[src/rtl/pipeline_stage_reg.sv]
// rtl/pipeline_stage_reg.sv - parametrised inter-stage pipeline register with handshake, flush and optional skid entry
module pipeline_stage_reg #(
  parameter int DBITS     = 32,
  parameter int NUM_DATA  = 3,
  parameter int CTRL_BITS = 4,
  parameter int SKID      = 0,
  parameter int CNT_BITS  = 16
) (
  input  logic                      clk,
  input  logic                      reset_n,
  input  logic                      flush,
  input  logic                      in_valid,
  output logic                      in_ready,
  input  logic [CTRL_BITS-1:0]      in_ctrl,
  input  logic [NUM_DATA*DBITS-1:0] in_data,
  output logic                      out_valid,
  input  logic                      out_ready,
  output logic [CTRL_BITS-1:0]      out_ctrl,
  output logic [NUM_DATA*DBITS-1:0] out_data,
  output logic [CNT_BITS-1:0]       drop_count
);

  localparam int DW = NUM_DATA * DBITS;

  // Main (output-facing) entry
  logic                 r_main_valid;
  logic [CTRL_BITS-1:0] r_main_ctrl;
  logic [DW-1:0]        r_main_data;

  // Skid entry, only ever filled when SKID != 0
  logic                 r_skid_valid;
  logic [CTRL_BITS-1:0] r_skid_ctrl;
  logic [DW-1:0]        r_skid_data;

  // Registered ready used by the skid variant; always equals ~r_skid_valid
  logic                 r_in_ready;
  logic [CNT_BITS-1:0]  r_drop_count;

  logic                 w_in_xfer;
  logic                 w_out_xfer;
  logic                 w_main_free;
  logic                 w_skid_load;
  logic                 w_skid_next;
  logic [1:0]           w_drop_add;
  logic [CNT_BITS+1:0]  w_drop_sum;
  logic [CNT_BITS-1:0]  w_drop_next;

  // Upstream ready: combinational for the single register, registered for the skid variant
  always_comb begin
    in_ready = 1'b0;
    if (SKID != 0) begin
      in_ready = reset_n & r_in_ready;
    end else begin
      in_ready = reset_n & (~r_main_valid | out_ready);
    end
  end

  assign w_in_xfer   = in_valid & in_ready;
  assign w_out_xfer  = r_main_valid & out_ready;
  // Main can take a new entry when it is empty or is handing its entry downstream now
  assign w_main_free = ~r_main_valid | w_out_xfer;
  // A new entry parks in the skid slot only when main is full and stalled
  assign w_skid_load = (SKID != 0) & w_in_xfer & ~w_main_free;

  // Next skid occupancy, shared by the skid register and the registered ready
  always_comb begin
    w_skid_next = r_skid_valid;
    if (flush) begin
      w_skid_next = 1'b0;
    end else if (w_skid_load) begin
      w_skid_next = 1'b1;
    end else if (w_main_free && r_skid_valid) begin
      w_skid_next = 1'b0;
    end
  end

  // Count every valid entry a flush throws away (main, skid, same-cycle input), saturating
  always_comb begin
    w_drop_add  = 2'(r_main_valid) + 2'(r_skid_valid) + 2'(w_in_xfer);
    w_drop_sum  = {2'b00, r_drop_count} + (CNT_BITS+2)'(w_drop_add);
    w_drop_next = w_drop_sum[CNT_BITS-1:0];
    if (w_drop_sum > {2'b00, {CNT_BITS{1'b1}}}) begin
      w_drop_next = {CNT_BITS{1'b1}};
    end
  end

  // Main entry: refill from skid first to keep FIFO order, otherwise from the input
  always_ff @(posedge clk) begin
    if (!reset_n) begin
      r_main_valid <= 1'b0;
      r_main_ctrl  <= '0;
      r_main_data  <= '0;
    end else if (flush) begin
      r_main_valid <= 1'b0;
      r_main_ctrl  <= '0;
    end else if (w_main_free) begin
      if (r_skid_valid) begin
        r_main_valid <= 1'b1;
        r_main_ctrl  <= r_skid_ctrl;
        r_main_data  <= r_skid_data;
      end else if (w_in_xfer) begin
        r_main_valid <= 1'b1;
        r_main_ctrl  <= in_ctrl;
        r_main_data  <= in_data;
      end else if (r_main_valid) begin
        // Bubble: control is zeroed so no write fires downstream, data is left as-is
        r_main_valid <= 1'b0;
        r_main_ctrl  <= '0;
      end
    end
  end

  // Skid entry and its registered ready copy
  always_ff @(posedge clk) begin
    if (!reset_n) begin
      r_skid_valid <= 1'b0;
      r_skid_ctrl  <= '0;
      r_skid_data  <= '0;
      r_in_ready   <= 1'b1;
    end else begin
      r_skid_valid <= w_skid_next;
      r_in_ready   <= ~w_skid_next;
      if (w_skid_load) begin
        r_skid_ctrl <= in_ctrl;
        r_skid_data <= in_data;
      end
    end
  end

  // Flush-drop statistics counter
  always_ff @(posedge clk) begin
    if (!reset_n) begin
      r_drop_count <= '0;
    end else if (flush) begin
      r_drop_count <= w_drop_next;
    end
  end

  assign out_valid  = r_main_valid;
  assign out_ctrl   = r_main_ctrl;
  assign out_data   = r_main_data;
  assign drop_count = r_drop_count;

endmodule
[config.mk]
export PLATFORM = asap7
export DESIGN_NAME = pipeline_stage_reg
export DESIGN_NICKNAME = d
export VERILOG_FILES = /design/src/rtl/pipeline_stage_reg.sv
export SDC_FILE = /design/constraint.sdc
export NUM_CORES = 1
export LEC_CHECK = 0
export BUFFER_PORTS_ARGS = -buffer_cell BUFx2_ASAP7_75t_R
export CORE_UTILIZATION = 42
export CORNER = WC
export CTS_CLUSTER_SIZE = 14
export DETAILED_ROUTE_END_ITERATION = 8
export MAX_ROUTING_LAYER = M5
export PLACE_DENSITY = 0.72
export SYNTH_ARGS = -nofsm -noshare
export SYNTH_HDL_FRONTEND = slang
export SYNTH_SLANG_ARGS = --single-unit
export TNS_END_PERCENT = 10
[constraint.sdc]
# times in ps, capacitances in fF
create_clock -name clk -period 630 [get_ports clk]
set_input_delay 63 -clock clk [delete_from_list [all_inputs] [get_ports clk]]
set_output_delay 63 -clock clk [all_outputs]
set_load 2 [all_outputs]
# Yosys cells after proc, flatten, opt, wreduce, memory -nomap -nowiden

Index checks and enable logic that the tools add are counted.

Add/sub/neg operators: 2
Multiply operators: 0
Div/mod/pow operators: 0
$lt $le $gt $ge: 1
Equal/unequal tests: 0
Shift-type cells: 0
Muxes and demuxes: 5
Bitwise logic cells: 8
Reductions and logical operators: 4

Operators by type and width:

| kind                                                                               | count |
|---|---|
| 96-bit two-way mux                                                                 | 1 |
| 16-bit by 2-bit adder with 17-bit output                                           | 1 |
| 17-bit by 16-bit greater-than comparator with 1-bit output (second input constant) | 1 |
| 16-bit two-way mux                                                                 | 1 |
| 4-bit two-way mux                                                                  | 2 |
| 1-bit AND                                                                          | 3 |
| 1-bit NOT                                                                          | 3 |
| 3-bit AND reduction                                                                | 1 |
| 3-bit nonzero test                                                                 | 1 |
| 1-bit by 1-bit adder with 2-bit output                                             | 1 |
| 1-bit OR                                                                           | 2 |
| 2-bit AND reduction                                                                | 1 |
| 2-bit OR reduction                                                                 | 1 |
| 1-bit two-way mux                                                                  | 1 |

Flip-flop bits (word level): 117
Bits in latches: 0
Bits in writable memories: 0
Memory bits (read-only): 0
Word-level logic and storage cells: 24
Memories kept: 0

# Longest topological paths before layout

Gate-level depths: netlist of run 1.

Word-level depth: 8
Mapped depth: 13

# Least setup slack after synthesis of run 1

No wires, ideal clock.

Path type: reg2reg
Start: register r_main_valid (netlist: out_valid)
End: register r_drop_count[12] (netlist: drop_count[12])
Library setup time: 7.9 ps
Arrival time: 675.8 ps
Setup slack: -53.7 ps
Cell stages (with the launch flop): 14
Buffers on the path: 5
Period minus slack after synthesis: 683.7 ps
Cells stage by stage: DFFHQNx1 OA21x2 BUFx3 AND2x4 BUFx3 BUFx3 INVx2 FAx1 NAND2x1 OR5x1 BUFx6f OR4x1 OA211x2 BUFx6f

Longest elaborated chain between the ends: 8

RTL lines:

| item                                                       | RTL line | source |
|---|---|---|
| start: declaration                                         | 26       | `logic r_main_valid;` |
| start signal: assignment                                   | 90       | `r_main_valid <= 1'b0;` |
| start signal: assignment                                   | 94       | `r_main_valid <= 1'b0;` |
| start signal: assignment                                   | 98       | `r_main_valid <= 1'b1;` |
| 1-bit NOT *                                                | 54       | `in_ready = reset_n & (~r_main_valid \| out_ready);` |
| 1-bit OR *                                                 | 54       |  |
| 1-bit AND *                                                | 54       |  |
| named net in_ready                                         | 13       | `output logic in_ready,` |
| 1-bit AND *                                                | 58       | `assign w_in_xfer = in_valid & in_ready;` |
| 1-bit by 1-bit adder with 2-bit output *                   | 79       | `w_drop_add = 2'(r_main_valid) + 2'(r_skid_valid) + 2'(w_in_xfer);` |
| 16-bit by 2-bit adder with 17-bit output *                 | 80       | `w_drop_sum = {2'b00, r_drop_count} + (CNT_BITS+2)'(w_drop_add);` |
| 17-bit by 16-bit greater-than comparator with 1-bit output | 82       | `if (w_drop_sum > {2'b00, {CNT_BITS{1'b1}}}) begin` |
| 16-bit two-way mux *                                       | 82       |  |
| end signal: assignment                                     | 135      | `r_drop_count <= w_drop_next;` |
| end: declaration                                           | 37       | `logic [CNT_BITS-1:0] r_drop_count;` |

Mark *: on every way through the listed nets, which the timed path passes. The rest lies on a longest branch.
A chain may end at the register's enable or synchronous reset.

# Final worst setup path of run 1

Start: register r_main_valid (netlist: out_valid)
End: register r_drop_count[5] (netlist: drop_count[5])

Longest elaborated chain between the ends: 8

RTL lines:

| item                                                       | RTL line |
|---|---|
| 1-bit NOT                                                  | 54 |
| 1-bit OR                                                   | 54 |
| 1-bit AND                                                  | 54 |
| 1-bit AND                                                  | 58 |
| 1-bit by 1-bit adder with 2-bit output *                   | 79 |
| 16-bit by 2-bit adder with 17-bit output *                 | 80 |
| 17-bit by 16-bit greater-than comparator with 1-bit output | 82 |
| 16-bit two-way mux *                                       | 82 |

Every way passes the cells marked *; elsewhere a longest branch is shown, timed or not.

==> results of run 1 <==
-- path summary, 6_finish.rpt --
check	slack [ps]	cells past startpoint	to	startpoint
worst min register to register	88	1	drop_count[15]	drop_count[15]
worst max-delay path	47	8	drop_count[5]	out_valid
worst max register to register	47	8	drop_count[5]	out_valid
worst min-delay path	18	3	out_data[70]	in_data[70]
-- flip-flops by register name (all words and copies together) (netlist names) --
signal      count
drop_count     16
out_ctrl        4
out_data       96
out_valid       1
-- kinds of logic (layout without fill, tap and decap cells) --
group           Yosys count  in the layout
buf+inv                 267            490
flops                   117            117
fa+ha+maj                 1              1
simple gates             54             54
compound gates          220            220
xor+xnor                  4              4
-- timing repair --
action / 4_1_cts / 5_1_grt
hold buffers: 102 / 0
resized for setup: 0 / 0
endpoints found under the hold margin: 101 / 0
-- tightest hold or removal path: cells and delay by family --
| kind | cells | cell delay, ps |
|---|---|---|
| AO/OA/AOI/OAI | 1 | 46 |
| buffers and inverters | 2 | 49 |
-- through the flow --
step | area [sq um] | cells
3_5_place_dp | 89.0 | 853
2_1_floorplan | 79.7 | 663
4_1_cts | 101 | 986
3_3_place_gp | 89.0 | 853
6_report | 101 | 986
5_1_grt | 101 | 986
-- layer usage --
layer	routed length (um)	vias up	track usage (%)
M6	0	0	-
M7	0	-	-
M3	807	458	16.1
M4	231	129	4.33
M5	110	0	3.75
M1	-	2544	-
M2	733	3298	20.6
-- power by group through the flow --
stage               Clock [W]  Sequential [W]  Combinational, W
global route         0.000195        0.000187         0.0000709
CTS                  0.000188        0.000187         0.0000678
global placement            0        0.000192         0.0000589
finish               0.000186        0.000187         0.0000678
detailed placement          0        0.000192         0.0000590
floorplan                   0        0.000192         0.0000467
-- cell usage after synthesis --
cell type  count  area share, %
AND3x1         9           0.99
NOR3x1         3           0.61
FAx1           1           0.26
BUFx5          2           0.29
AOI22x1        1           0.18
AND5x1         3           0.44
AOI211x1       1           0.22
OR4x1          6           0.77
INVx2          1          0.073
OA211x2      102             15
OAI22x1        1           0.18
AOI21x1        1           0.15
BUFx6f         2           0.37
INVx1        122            6.7
OR2x2          1           0.11
XNOR2x2        4           0.81
OAI21x1        1           0.15
OR5x2          2           0.33
OA21x2        14            1.8
BUFx3          4           0.44
AND2x4         1           0.18
AO221x2        1           0.20
NAND2x1        5           0.55
OR2x4          1           0.15
AND4x1         2           0.26
OR4x2          2           0.29
AO22x2         1           0.18
NOR2x1         4           0.44
AND2x2         4           0.44
DFFHQNx1     117             43
OR5x1          3           0.44
OR3x1          8           0.88
BUFx2        136             12
AO21x1        97             11
-- final cells by class --
type	instances	area (sq um)	area share, %
tap	100	2.92	2.88
sequential	117	34.1	33.6
timing repair buffer	336	24.9	24.5
clock buffer	25	4.48	4.41
multi-input combinational	279	29.1	28.7
clock inverter	6	0.467	0.460
inverter	123	5.44	5.36
==> reports/summary.txt, run 1 <==
==========================================================================================
Crit Path Max Fanout                                                                     8
Number of violations reported at the end of detailed-routing iteration 0               256
Worst slew margin                                                                    19.5%
Global-route wire length before repair                                             2920 um
Buffer count from post-CTS setup fixing                                                  0
Final critical delay including setup and external delays                            583 ps
Layout Area Growth over Synthesis                                                    27.7%
Final setup vio count                                                                    0
Final global-route overflow total                                                        0
Gate count after technology mapping                                                    663
Clk pwr share                                                                        42.3%
Largest vdd supply drop                                                            1650 uV
TritonCTS clock tree                                                                  done
Die Ht                                                                             15.8 um
Root Buffer                                                                          BUFx4
Summed negative setup slack over all endpoints                                        0 ps
Setup slack after placement                                                        38.6 ps
Complex-gate fraction of the synthesized area                                        28.7%
Slack of the critical path                                                         47.1 ps
Number of antenna-violating nets in the routed design                                    0
Maximum buffer depth of the clock tree                                                   2
# DRC                                                                                    0
Buffers plus inverters on the worst setup path                                           1
Yosys cell types                                                                        34
Total number of H-tree levels                                                            4
Power share of the combinational group                                               15.4%
Die width                                                                          15.8 um
Synth warnings                                                                           1
Sum of internal, switching and leakage power                                    0.000441 W
Number of port buffers                                                                 222
Flip-flop and latch count after synthesis                                              117
Worst Path Class, Setup                                                       flop to flop
Clock transition at the registers of the reported paths                              22 ps
Post-synthesis xor/xnor area fraction                                               0.808%
Cts bufs inserted                                                                       17
Net switching fraction of the power                                                  23.4%
CP Launch Type                                                                        flop
Post-synthesis instance area                                                    79.4 sq um
DRT Pass-1 Iters                                                                         4
Area enclosed by the die boundary                                                248 sq um
Number of top-level pins                                                               223
Routed wire length                                                                 1880 um
Insertion delay to the later sink of the worst-skew pair                            121 ps
Fraction of the yosys area taken by sequential cells                                 43.0%
Most common cell after layout, fill and taps aside                                   BUFx2
Syn nets                                                                               769
Estimated wirelength of the detail-placed design                                   1260 um
Hold crit path type                                                           input pin to flop
Core Box Area                                                                    185 sq um
Leakage                                                                            1380 nW
Top library cells by usage in the layout, fill and taps aside                 330 x BUFx2, 121 x INVx1, 117 x DFFHQNx1, 102 x OA211x2, 97 x AO21x1
Net load switching power                                                        0.000103 W
Final period util                                                                    92.5%
# Max-Cap Violations                                                                     0
Post-synthesis area per instance                                               0.120 sq um
Number of placement rows                                                                50
Pin count of the biggest net entering global routing                                   120
Clock sink total                                                                       117
Critical path's top delay family                                              simple AND/OR/NAND/NOR gates
Antenna diode instance count                                                             0
Via count of the first global-routing pass                                           6,090
Detailed-route via count                                                             6,429
Flop pwr share                                                                       42.4%
Element type at the critical path end                                                 flop
Ratio of cells with drive above 1 in the final layout                                56.7%
Clk_skew                                                                           8.22 ps
Share of synthesized cell area in full adder, half adder and majority cells         0.257%
Cell Pwr Density                                                              4350 nW/um^2
Per-cell routed wire length                                                        1.91 um
Data required time at the worst endpoint                                            726 ps
Via density per instance                                                              6.52
Routability congestion estimate from global placement                                0.596
CP Cell Sequence                                                              OA21x2, AND2x4, INVx3, FAx1, NAND2x1, OR5x1, NOR2x1, AO221x2
Smallest hold slack                                                                17.8 ps
Post-layout nets                                                                       980
Final Core Density                                                                   54.8%
Starting density of the core                                                         42.9%
Number of failing hold endpoints at the final stage                                      0
Overall fraction of global-route tracks in use                                       11.8%
Simple logic cell fraction of the synthesized area                                   6.88%
Slowest stage delay, CP                                                             117 ps
RSZ-0062 raised after global routing                                                 false
CP max stage cell                                                                    OR5x1
Transition at the pin with the smallest max-transition slack                        258 ps
Filler cells                                                                           916
Combinational family with the most area after synthesis                       compound AO/OA/AOI/OAI gates
Internal power component                                                        0.000336 W
Crit path arrival time                                                              679 ps
Number of pins with negative max-slew slack in the final report                          0
Run status                                                                    finished, final reports clean
FMAX                                                                              1720 MHz
==========================================================================================
No activity file was read; power rests on OpenSTA's default activity.
==> run 2: changes to the inputs <==
--- a/config.mk
+++ b/config.mk
@@ -6,12 +6,12 @@
 export NUM_CORES = 1
 export LEC_CHECK = 0
 export BUFFER_PORTS_ARGS = -buffer_cell BUFx2_ASAP7_75t_R
-export CORE_UTILIZATION = 42
+export CORE_UTILIZATION = 40
 export CORNER = WC
 export CTS_CLUSTER_SIZE = 14
 export DETAILED_ROUTE_END_ITERATION = 8
 export MAX_ROUTING_LAYER = M5
-export PLACE_DENSITY = 0.72
+export PLACE_DENSITY = 0.69
 export SYNTH_ARGS = -nofsm -noshare
 export SYNTH_HDL_FRONTEND = slang
 export SYNTH_SLANG_ARGS = --single-unit
==> run 2 against run 1 <==
Against the previous run:
- the flow now finishes with violations (slew limit)
- combinational power decreased by 1%
- clock power increased by 28%
- core utilization decreased by 1.7 points
- critical endpoint unchanged
- hold slack improved by 0.81 ps
- critical path depth unchanged
- register-to-register slack improved by 9.9 ps
- total power increased by 12%
- sequential share of layout area decreased by 0.36 points
==> reports/summary.txt, run 2 (same netlist as run 1, synthesis figures left out) <==
=======================================================================================
Flip-flop count of the largest register, all copies and words added                  96
Cell Pwr Density                                                           4810 nW/um^2
R2R setup slack                                                                   57 ps
Largest vdd supply drop                                                         2150 uV
Area enclosed by the die boundary                                             259 sq um
Pin count of the biggest net entering global routing                                120
Hold depth                                                                            3
# placed instances                                                                  849
Terminus of the critical flop-to-flop path                                 drop_count[5]
Cts bufs inserted                                                                    17
Buffer count from post-CTS setup fixing                                               0
Root Buffer                                                                       BUFx4
Power share of the combinational group                                            13.6%
Routability congestion estimate from global placement                             0.578
# Max-Cap Violations                                                                  0
CTS-repair resized insts                                                              0
Min-delay src                                                               in_data[45]
Number of placement rows                                                             51
Number of port buffers                                                              222
# DRC                                                                                 0
M2 wire length                                                                   757 um
RSZ-0062 raised after global routing                                              false
Maximum buffer depth of the clock tree                                                2
Overall fraction of global-route tracks in use                                    11.4%
Layout Area Growth over Synthesis                                                 29.1%
Number of pins with negative max-slew slack in the final report                      86
Flop pwr share                                                                    37.9%
M3 wire len                                                                      790 um
Leakage                                                                         1410 nW
Data required time at the worst endpoint                                         724 ps
Total number of H-tree levels                                                         4
TritonCTS clock tree                                                               done
Hold crit path type                                                        input pin to flop
Core Box Area                                                                 193 sq um
Via density per instance                                                           6.39
Per-cell routed wire length                                                     1.89 um
Top library cells by usage in the layout, fill and taps aside              327 x BUFx2, 121 x INVx1, 117 x DFFHQNx1, 102 x OA211x2, 97 x AO21x1
Final setup vio count                                                                 0
Final Core Density                                                                53.0%
DRT Pass-1 Iters                                                                      3
Sum of internal, switching and leakage power                                 0.000493 W
Run status                                                                 finished with violations
Net switching fraction of the power                                               20.6%
Hold bufs inserted after CTS                                                        102
Starting density of the core                                                      41.1%
Net load switching power                                                     0.000102 W
Summed negative setup slack over all endpoints                                     0 ps
Clock transition at the registers of the reported paths                           22 ps
Estimated wirelength of the detail-placed design                                1220 um
End of the worst hold path                                                 out_data[45]
Transition at the pin with the smallest max-transition slack                     441 ps
Detailed-route via count                                                          6,277
FMAX                                                                           1750 MHz
Number of top-level pins                                                            223
Clock sink total                                                                    117
CP Launch Type                                                                     flop
Crit path arrival time                                                           667 ps
Reg2Reg Launch Point                                                          out_valid
Die Ht                                                                          16.1 um
Violated checks                                                              slew limit
Post-layout nets                                                                    974
Element type at the critical path end                                              flop
Worst Path Class, Setup                                                    flop to flop
Final period util                                                                 91.0%
Crit Path Max Fanout                                                                  8
Worst slew margin                                                                -37.7%
Insertion delay to the later sink of the worst-skew pair                         120 ps
Number of failing hold endpoints at the final stage                                   0
Ratio of cells with drive above 1 in the final layout                             56.4%
Number of antenna-violating nets in the routed design                                 0
Final critical delay including setup and external delays                         573 ps
Clk_skew                                                                        7.47 ps
Layout Cells excl Fill                                                              983
Antenna diode instance count                                                          0
Most common cell after layout, fill and taps aside                                BUFx2
Final global-route overflow total                                                     0
Reg2reg path depth                                                                    8
Global-route wire length before repair                                          2970 um
DR WL M4                                                                         208 um
Internal power component                                                     0.000390 W
Routed wire length                                                              1860 um
Clk pwr share                                                                     48.5%
Via count of the first global-routing pass                                        6,011
Die width                                                                       16.1 um
Number of violations reported at the end of detailed-routing iteration 0            151
=======================================================================================
-- run 2: worst max-delay path: stages (launching register included) --
cell      delay (ps)
DFFHQNx1         102
OA21x2            59
AND2x4            36
INVx3             16
FAx1              61
NAND2x1           29
OR5x1            108
NOR2x1            70
AO221x2           64
-- run 2: how the worst max path moves through the flow --
stage          slack, ps             end       from
2_1_floorplan        0.2  drop_count[12]  out_valid
3_3_place_gp          68   drop_count[5]  out_valid
3_5_place_dp          65   drop_count[5]  out_valid
4_1_cts               62   drop_count[5]  out_valid
5_1_grt               44   drop_count[5]  out_valid
6_report              57   drop_count[5]  out_valid
-- run 2: per-layer routing --
| layer | vias to the layer above | GRT usage (%) | part of all wire [%] |
|---|---|---|---|
| M4 | 113 | 3.95 | 11 |
| M3 | 421 | 15.1 | 43 |
| M7 | - | - | 0 |
| M2 | 3210 | 20.9 | 41 |
| M1 | 2533 | - | - |
| M5 | 0 | 3.31 | 5.3 |
| M6 | 0 | - | 0 |
-- run 2: power by group through the flow --
stage | sequential (W) | clock [W] | combinational, W
after floorplan | 0.000192 | 0 | 0.0000467
after global placement | 0.000192 | 0 | 0.0000582
after detailed placement | 0.000192 | 0 | 0.0000583
after CTS | 0.000187 | 0.000242 | 0.0000671
after global routing | 0.000187 | 0.000248 | 0.0000704
final | 0.000187 | 0.000239 | 0.0000670
-- run 2: per-stage QoR --
| stage | setup WS [ps] | hold WS [ps] | instance area, sq um |
|---|---|---|---|
| global route | 43.6 | 9.62 | 103 |
| floorplan | 0.193 | 80.1 | 79.7 |
| detailed placement | 64.9 | 88.8 | 88.5 |
| finish | 56.9 | 18.6 | 103 |
| CTS | 61.6 | 14.1 | 103 |
| global placement | 67.9 | 89.2 | 88.5 |
-- run 2: final cells by class --
class	count	area [sq um]
inverters	123	5.44
clock buffers	32	6.56
repair buffers	330	24.3
flip-flops and latches	117	34.1
fillers	984	90.8
multi-input cells	279	29.1
well taps	102	2.97
==> run 3: changes to the inputs <==
--- a/config.mk
+++ b/config.mk
@@ -5,13 +5,14 @@
 export SDC_FILE = /design/constraint.sdc
 export NUM_CORES = 1
 export LEC_CHECK = 0
+export ABC_AREA = 1
 export BUFFER_PORTS_ARGS = -buffer_cell BUFx2_ASAP7_75t_R
 export CORE_UTILIZATION = 40
 export CORNER = WC
 export CTS_CLUSTER_SIZE = 14
 export DETAILED_ROUTE_END_ITERATION = 8
 export MAX_ROUTING_LAYER = M5
-export PLACE_DENSITY = 0.69
+export PLACE_DENSITY = 0.7
 export SYNTH_ARGS = -nofsm -noshare
 export SYNTH_HDL_FRONTEND = slang
 export SYNTH_SLANG_ARGS = --single-unit
==> run 3 against run 2 <==
Against the previous run:
- the run now ends clean
- count of clock-buffer cells in the layout down 9
- synthesized area shrank 2.8%
- sequential cell count stayed put
- register-to-register slack improved by 48 ps
- synthesized cell count down 14%
- non-clock buffer count grew 96
- total power fell by 2.8%
- wire length is 5.7% lower
- critical endpoint is now drop_count[8]
- largest cell class unchanged
- largest power group unchanged
- highest routed layer unchanged
==> reports/summary.txt, run 3 <==
==========================================================================================
Area enclosed by the die boundary                                                253 sq um
Worst Path Class, Setup                                                       flop to flop
Finished Cell Area                                                               113 sq um
Main flop type after synthesis                                                    DFFHQNx1
Post-synthesis instance area                                                    77.2 sq um
Worst slew margin                                                                    15.7%
Root Buffer                                                                          BUFx4
Min-delay src                                                                  in_data[65]
Layout Area Growth over Synthesis                                                    46.0%
Element type at the critical path end                                                 flop
Reg2Reg Launch Point                                                             out_valid
Flop pwr share                                                                       39.7%
# placed instances                                                                     865
Overall fraction of global-route tracks in use                                       10.9%
Global-route wire length before repair                                             2770 um
Clk_skew                                                                           8.07 ps
Cell types with the largest area share after synthesis                        DFFHQNx1 44%, AOI21x1 17%, OAI21x1 15%
Clk pwr share                                                                        45.1%
DRT Pass-1 Iters                                                                         2
Hold crit path type                                                           input pin to flop
Number of antenna-violating nets in the routed design                                    0
Core Box Area                                                                    190 sq um
Terminus of the critical flop-to-flop path                                    drop_count[8]
Number of port buffers                                                                 222
Per-cell routed wire length                                                        1.60 um
Starting density of the core                                                         40.6%
Flip-flop and latch count after synthesis                                              117
Complex-gate fraction of the synthesized area                                        33.9%
CP Launch Type                                                                        flop
Detailed-route via count                                                             6,174
Smallest hold slack                                                                4.50 ps
Layout Cells excl Fill                                                               1,093
Most frequent cell after synthesis                                                   INVx1
Net switching fraction of the power                                                  25.0%
Clock sink total                                                                       117
Syn nets                                                                               674
Post-synth ARST share                                                                   0%
Proportion of netlist area held by the largest area contributor                      44.2%
Simple logic cell fraction of the synthesized area                                   7.17%
Post-synthesis area per instance                                               0.136 sq um
Synth cell count leaders                                                      124 x INVx1, 117 x DFFHQNx1, 110 x AOI21x1, 100 x OAI21x1
RSZ-0062 raised after global routing                                                 false
Gate count after technology mapping                                                    568
Synth warnings                                                                           1
Die Ht                                                                             15.9 um
Routability congestion estimate from global placement                                0.577
Final setup vio count                                                                    0
Insertion delay to the later sink of the worst-skew pair                            121 ps
Fraction of the yosys area taken by sequential cells                                 44.2%
Yosys cell types                                                                        23
Final global-route overflow total                                                        0
Number of pins with negative max-slew slack in the final report                          0
# DRC                                                                                    0
Share of synthesized cell area in full adder, half adder and majority cells         0.264%
Instance area at placement                                                      92.4 sq um
Largest vdd supply drop                                                            1550 uV
Post-synthesis xor/xnor area fraction                                               0.831%
Pin count of the biggest net entering global routing                                    62
Internal power component                                                        0.000358 W
Final period util                                                                    83.3%
Final critical delay including setup and external delays                            525 ps
Crit Path Max Fanout                                                                     6
R2R setup slack                                                                     105 ps
Maximum buffer depth of the clock tree                                                   2
Cell type with the highest aggregate area in the netlist                          DFFHQNx1
Top library cells by usage in the layout, fill and taps aside                 420 x BUFx2, 124 x INVx1, 117 x DFFHQNx1, 110 x AOI21x1, 100 x OAI21x1
# Max-Cap Violations                                                                     0
Estimated wirelength of the detail-placed design                                   1170 um
Hold depth                                                                               4
Total number of H-tree levels                                                            4
TritonCTS clock tree                                                                  done
Data required time at the worst endpoint                                            725 ps
Post-layout nets                                                                     1,084
Combinational family with the most area after synthesis                       compound AO/OA/AOI/OAI gates
Flip-flop count of the largest register, all copies and words added                     96
Number of placement rows                                                                51
Clock transition at the registers of the reported paths                              23 ps
Via density per instance                                                              5.65
Number of violations reported at the end of detailed-routing iteration 0               129
Summed negative setup slack over all endpoints                                        0 ps
FMAX                                                                              1900 MHz
Cts bufs inserted                                                                       17
Reg2reg path depth                                                                      11
Cell Pwr Density                                                              4250 nW/um^2
Die width                                                                          15.9 um
Number of failing hold endpoints at the final stage                                      0
Transition at the pin with the smallest max-transition slack                        270 ps
Most common cell after layout, fill and taps aside                                   BUFx2
Routed wire length                                                                 1750 um
End of the worst hold path                                                    out_data[65]
Net load switching power                                                        0.000120 W
Number of top-level pins                                                               223
Via count of the first global-routing pass                                           6,090
Run status                                                                    finished, final reports clean
Filler cells                                                                           852
Ratio of cells with drive above 1 in the final layout                                49.4%
Leakage                                                                            1460 nW
Antenna diode instance count                                                             0
Power share of the combinational group                                               15.1%
Crit path arrival time                                                              620 ps
==========================================================================================
[run 3: through the flow]
| stage | utilization [%] | setup slack [ps] | power, W |
|---|---|---|---|
| 3_5_place_dp | 48.5 | 106 | 0.000251 |
| 3_3_place_gp | 48.5 | 113 | 0.000251 |
| 5_1_grt | 59.2 | 78.2 | 0.000493 |
| 2_1_floorplan | - | 126 | 0.000232 |
| 4_1_cts | 58.1 | 103 | 0.000479 |
| 6_report | 59.2 | 105 | 0.000479 |
[run 3: layout make-up]
| cell class | instances | area (sq um) | area share, % |
|---|---|---|---|
| sequential | 117 | 34.1 | 30.3 |
| multi-input combinational | 287 | 32.5 | 28.9 |
| clock inverter | 9 | 1.11 | 0.983 |
| tap | 102 | 2.97 | 2.64 |
| timing repair buffer | 426 | 31.3 | 27.8 |
| clock buffer | 23 | 4.97 | 4.41 |
| inverter | 129 | 5.72 | 5.07 |
[run 3: power groups by stage]
stage	clock network [W]	logic, W	registers [W]
final	0.000216	0.0000725	0.000190
after detailed placement	0	0.0000554	0.000196
after CTS	0.000219	0.0000693	0.000190
after global routing	0.000226	0.0000762	0.000191
after floorplan	0	0.0000366	0.000195
after global placement	0	0.0000554	0.000196
[run 3: cell families (layout without fill, tap and decap cells)]
logic type | count (synthesis) | in the layout
buffers and inverters | 164 | 587
AND/OR/NAND/NOR | 55 | 55
AO/OA/AOI/OAI | 227 | 227
flip-flops | 117 | 117
XOR/XNOR | 4 | 4
adder cells (fa/ha/maj) | 1 | 1
[run 3: how the worst max path moves through the flow]
stage                          endpoint  slack (ps)      start
after floorplan           drop_count[8]         126  out_valid
after global placement    drop_count[8]         113  out_valid
after detailed placement  drop_count[8]         106  out_valid
after CTS                 drop_count[8]         103  out_valid
after global routing      drop_count[8]          78  out_valid
final                     drop_count[8]         105  out_valid
[run 3: repair_timing]
item	4_1_cts	5_1_grt
setup buffers	0	0
hold buffers	165	31
resized for setup	0	0
hold endpoints to repair	104	31
[run 3: routing by layer]
metal / GRT usage (%) / wire (um) / vias to the layer above
M1: - / - / 2607
M2: 19.5 / 664 / 3056
M3: 15.0 / 736 / 386
M4: 3.72 / 234 / 125
M5: 3.32 / 114 / 0
M6: - / 0 / 0
M7: - / 0 / -
[run 3: critical path, stage by stage, from the launching register on]
cell and delay (ps):
DFFHQNx1 105, NOR2x1 51, NOR2x2 23, AND2x4 42, INVx2 18, FAx1 44
AND2x2 58, NAND3x1 38, INVx2 32, NAND2x2 27, AO21x1 40, AOI21x1 19
